--- src/rtl/hazard_pkg.sv ---
// hazard_pkg: shared scoreboard types and constants for the hazard controller
package hazard_pkg;
   localparam int NUM_SB = 3;
   localparam logic [4:0] REG_X0 = 5'd0;
   typedef struct packed {
      logic       valid;
      logic [4:0] rd;
   } sb_entry_t;
   typedef enum logic [1:0] {SB_EX, SB_MEM, SB_WB} sb_stage_e;
endpackage

--- src/rtl/hazard_sb.sv ---
// hazard_sb: EX/MEM/WB write scoreboard with combinational source-hit lookup
module hazard_sb
   import hazard_pkg::*;
#(
   parameter int RF_WRITE_THROUGH = 1
) (
   input  logic       clk,
   input  logic       rst,
   input  logic       advance,
   input  logic       ins_valid,
   input  logic [4:0] ins_rd,
   input  logic [4:0] rs1,
   input  logic [4:0] rs2,
   output logic       rs1_hit,
   output logic       rs2_hit
);
   sb_entry_t sb [NUM_SB];

   always_ff @(posedge clk) begin
      if (rst) sb <= '{default: '0};
      else if (advance) begin
         sb[SB_WB]  <= sb[SB_MEM];
         sb[SB_MEM] <= sb[SB_EX];
         sb[SB_EX]  <= '{valid: ins_valid, rd: ins_rd};
      end
   end

   // With a write-through regfile the WB slot is already visible to ID
   function automatic logic hit(input logic [4:0] rs);
      logic h;
      h = 1'b0;
      for (int i = 0; i < NUM_SB; i++)
         if (i != int'(SB_WB) || RF_WRITE_THROUGH == 0) h = h | (sb[i].valid && sb[i].rd == rs);
      return h && rs != REG_X0;
   endfunction

   assign rs1_hit = hit(rs1);
   assign rs2_hit = hit(rs2);
endmodule

--- src/rtl/hazard_ctrl.sv ---
// hazard_ctrl: RAW stall, redirect flush and memory freeze sequencing for the 5-stage pipe
module hazard_ctrl
   import hazard_pkg::*;
#(
   parameter int RF_WRITE_THROUGH = 1,
   parameter int CNT_W = 32
) (
   input  logic             clk_i,
   input  logic             rst_i,
   input  logic             id_valid_i,
   input  logic [4:0]       id_rs1_addr_i,
   input  logic [4:0]       id_rs2_addr_i,
   input  logic             id_rs1_used_i,
   input  logic             id_rs2_used_i,
   input  logic [4:0]       id_rd_addr_i,
   input  logic             id_rd_wren_i,
   input  logic             ex_redirect_i,
   input  logic             mem_busy_i,
   output logic             pc_en_o,
   output logic             if_id_en_o,
   output logic             if_id_flush_o,
   output logic             id_ex_en_o,
   output logic             id_ex_flush_o,
   output logic             ex_mem_en_o,
   output logic             mem_wb_en_o,
   output logic [CNT_W-1:0] stall_cnt_o,
   output logic [CNT_W-1:0] flush_cnt_o
);
   logic rs1_hit, rs2_hit, hazard, run, stall, issue;

   assign hazard = id_valid_i & ((id_rs1_used_i & rs1_hit) | (id_rs2_used_i & rs2_hit));
   assign run    = ~rst_i & ~mem_busy_i;
   assign stall  = run & hazard & ~ex_redirect_i;
   assign issue  = id_valid_i & ~ex_redirect_i & ~hazard;

   always_comb begin
      pc_en_o       = run & ~stall;
      if_id_en_o    = run & ~stall;
      id_ex_en_o    = run;
      ex_mem_en_o   = run;
      mem_wb_en_o   = run;
      if_id_flush_o = rst_i | (run & ex_redirect_i);
      id_ex_flush_o = rst_i | (run & (ex_redirect_i | hazard));
   end

   hazard_sb #(.RF_WRITE_THROUGH(RF_WRITE_THROUGH)) u_sb (
      .clk       (clk_i),
      .rst       (rst_i),
      .advance   (run),
      .ins_valid (issue & id_rd_wren_i & (id_rd_addr_i != REG_X0)),
      .ins_rd    (id_rd_addr_i),
      .rs1       (id_rs1_addr_i),
      .rs2       (id_rs2_addr_i),
      .rs1_hit   (rs1_hit),
      .rs2_hit   (rs2_hit)
   );

   always_ff @(posedge clk_i) begin
      if (rst_i) begin
         stall_cnt_o <= '0;
         flush_cnt_o <= '0;
      end else begin
         if (stall && stall_cnt_o != '1) stall_cnt_o <= stall_cnt_o + 1'b1;
         if (run && ex_redirect_i && flush_cnt_o != '1) flush_cnt_o <= flush_cnt_o + 1'b1;
      end
   end
endmodule

--- config.mk ---
export PLATFORM = ihp-sg13g2
export DESIGN_NAME = hazard_ctrl
export DESIGN_NICKNAME = d
export VERILOG_FILES = /design/src/rtl/hazard_pkg.sv /design/src/rtl/hazard_sb.sv /design/src/rtl/hazard_ctrl.sv
export SDC_FILE = /design/constraint.sdc
export NUM_CORES = 1
export LEC_CHECK = 0
export ABC_AREA = 1
export BUFFER_PORTS_ARGS = -buffer_cell sg13g2_buf_2
export CORE_ASPECT_RATIO = 1.1
export CORE_MARGIN = 30
export CORE_UTILIZATION = 51
export DETAILED_ROUTE_END_ITERATION = 7
export GPL_TIMING_DRIVEN = 1
export PLACE_DENSITY = 0.78
export SETUP_SLACK_MARGIN = 0.15
export SLEW_MARGIN = 10
export SYNTH_ARGS = -nofsm -noshare
export SYNTH_HDL_FRONTEND = slang
export SYNTH_SLANG_ARGS = --single-unit
--- constraint.sdc ---
create_clock -name clk_i -period 2.35 [get_ports clk_i]
set_input_delay 0.47 -clock clk_i [delete_from_list [all_inputs] [get_ports clk_i]]
set_output_delay 0.47 -clock clk_i [all_outputs]
set_load 0.03 [all_outputs]
==> qor.csv <==
metric,value,unit
CTS tree,built,
FF/Latch Area,0.00374,mm²
final cell count without fillers,926,
net switching power,0.488,mW
switch share,17.0,%
placed instance area,0.00986,mm²
FF-to-FF End,flush_cnt_o[29]$_SDFFE_PP0P_,
share of cells above drive strength 1,37.8,%
crit end category,flop,
drt drc,0,
crit path from,flush_cnt_o[1]$_SDFFE_PP0P_,
most frequent CP cell,nand2_2,
area delta synth->final,51.5,%
Hold Crit Depth,2,
CTS Sinks,76,
final worst setup slack,-0.511,ns
Final nets,936,
number of buffers created by CTS,17,
Clock Path Buffers,2,
largest net degree at the start of global routing,17,
status,finished with violations,
core footprint,0.0154,mm²
RSZ-0062 raised after global routing,yes,
Netlist Area Pre-Place,0.00814,mm²
vias in the first global route,4937,
Place WS,-0.154,ns
Yosys Warn Count,1,
total track usage,8.33,%
clk root buf,buf_4,
htree depth,4,
sequential area share after synthesis,45.7,%
Skew-Pair Late Insertion Delay,0.34,ns
area occupied by multi-input gates,0.00425,mm²
Avg Inst Size Synth,14.4,µm²
Peak VDD IR,0.00391,V
synthesized flop and latch total,76,
post-synth cell types,29,
Slew headroom,87.4,%
Final Max Tran Viols,0,
routed wire length per instance,26.4,µm
"commonest non-fill, non-tap cell in the layout",buf_1,
tap cells,0,
initial antenna violation count,0,
Overall Power,2.88,mW
global-route wire length before repair,33.4,mm
num rows,34,
I/O Pins,94,
sequential share of power,61.6,%
vias per cell,5.75,
Initial Util,52.8,%
final HPWL from detailed placement,14.5,mm
failing checks,"fanout limit, setup timing",
worst hold start,stall_cnt_o[31]$_SDFFE_PP0P_,
detailed-route via count,5323,
power density over the cells,233,mW/mm²
drt first-iter violations,478,
Crit path required time,2.55,ns
Hold EP,stall_cnt_o[31]$_SDFFE_PP0P_,
die area,0.0347,mm²
Worst R2R Path Depth,24,
Setup-failing EPs final,43,
grt total ovfl,0,
clock skew,0.00899,ns
pins over their fanout limit,1,
top achievable clock speed,0.350,GHz
maximum fanout along the worst path,5,
Fin. Hold Viols,0,
combinational power share,5.2,%
clock slew at reported path FFs,0.04,ns
worst slew pin tran,0.317,ns
final antenna-violating net count,0,
ant diodes,0,
Total Wirelength,24.5,mm
total of max-cap violations,0,
I/O Buffers,93,
final period utilization,122,%
R2R Path Start,flush_cnt_o[1]$_SDFFE_PP0P_,
fill count,591,
Internal,2.39,mW
Synth Instances,564,
CP max stage cell,dfrbpq_2,
leakage,298,nW
CP cell instances,"nand3_1, nor2_2, nand3_1, nor2b_2, buf_2, nand2_2, nor2_2, nand3_1, nor2b_2, nand2_2, nor2b_2, nand3b_1, nor2_2, nand2_2, nor3_2, nand2_2, nor2b_2, nand2_2, nor3_2, nor2_2, buf_2, nand2b_1, nand2_1, nor2_1",
placed instance count,768,
Die X,180,µm
Tmin final,2.86,ns
Reg2Reg Setup Slack,-0.51,ns
CP arrival,3.06,ns
most frequent cells in the layout,"buf_1, buf_2, tiehi",
die height,193,µm
worst setup path category,flop to flop,
cell area after layout,0.0123,mm²
crit start category,flop,
Detailed Routing Iterations Pass 1,5,
gpl congestion,0.525,
Max stage delay on crit path,0.19,ns
# hold bufs at CTS,0,
worst min path class,flop to flop,
clock power share,33.2,%
final core occ,80.0,%
[worst max path at each step]
stage	endpoint	slack (ns)	cells past startpoint
4_1_cts	flush_cnt_o[7]$_SDFFE_PP0P_	-0.03	33
5_1_grt	flush_cnt_o[29]$_SDFFE_PP0P_	-0.65	24
6_report	flush_cnt_o[29]$_SDFFE_PP0P_	-0.51	24
3_3_place_gp	flush_cnt_o[0]$_SDFFE_PP0P_	0.04	22
3_5_place_dp	flush_cnt_o[0]$_SDFFE_PP0P_	-0.15	22
2_1_floorplan	flush_cnt_o[28]$_SDFFE_PP0P_	-0.18	24
[cell type report]
type                       instances  share of cell area, %
multi-input combinational        400                   34.5
sequential                        76                   30.3
timing repair buffer             283                   24.1
tie                               76                   4.47
clock buffer                      28                   3.82
inverter                          59                   2.63
clock inverter                     4                  0.177
[Yosys cell counts]
cell type	count	share of area, %
a21oi_1	55	6.1
a21oi_2	17	3.0
a221oi_1	4	0.71
a22oi_1	8	1.1
and2_1	2	0.22
and3_1	1	0.16
buf_1	18	1.6
buf_2	2	0.22
buf_4	6	1.1
buf_8	2	0.58
dfrbpq_1	76	46
inv_1	59	3.9
nand2_1	86	7.7
nand2_2	24	3.2
nand2b_1	8	0.89
nand3_1	36	4.0
nand3b_1	3	0.47
nand4_1	14	1.9
nor2_1	47	4.2
nor2_2	9	1.2
nor2b_1	16	1.8
nor2b_2	4	0.62
nor3_1	14	1.6
nor3_2	3	0.60
nor4_1	2	0.27
o21ai_1	19	2.1
tiehi	1	0.089
xnor2_1	19	3.4
xor2_1	9	1.6
[flip-flops by register name, summed over array words and instances, names as in the netlist]
register and cells:
flush_cnt_o 32, stall_cnt_o 32, u_sb.sb 12
[power groups by stage]
stage / sequential (mW) / clock (mW) / combinational (mW)
floorplan: 1.79 / 0 / 0.0801
global placement: 1.79 / 0 / 0.116
detailed placement: 1.79 / 0 / 0.121
CTS: 1.77 / 0.952 / 0.133
global route: 1.77 / 1.01 / 0.162
finish: 1.77 / 0.954 / 0.149
[timing repair]
item | in CTS | in global routing
gates resized for setup | 79 | 111
endpoints found under the setup margin | 65 | 66
setup buffers | 106 | 20
pin swaps | 33 | 43
[routing by layer]
layer | vias up | wire length [µm] | global-route usage [%]
Metal4 | 4 | 2490 | 1.25
Metal5 | - | 21 | 0
Metal1 | 2545 | - | -
Metal2 | 2413 | 13400 | 23.5
Metal3 | 361 | 8600 | 10.4
[critical path, delay by kind of cell (launching register included)]
family                 cells  cell delay [ns]
and+or+nand+nor           22             2.30
buffers and inverters      2             0.23
DFF                        1             0.19
[through the flow]
step	hold WS (ns)	TNS, ns
floorplan	0.279	-4.74
global placement	0.273	0
detailed placement	0.280	-2.24
CTS	0.296	-0.135
global route	0.310	-24.10
finish	0.301	-14.07
[cells by family after synthesis]
family,synth area share [%]
xor+xnor,4.99
simple gates,28.7
compound gates,13.1
buf+inv,7.42
flops,45.7
other cells,0.0891
(Power assumes the default switching activity.)
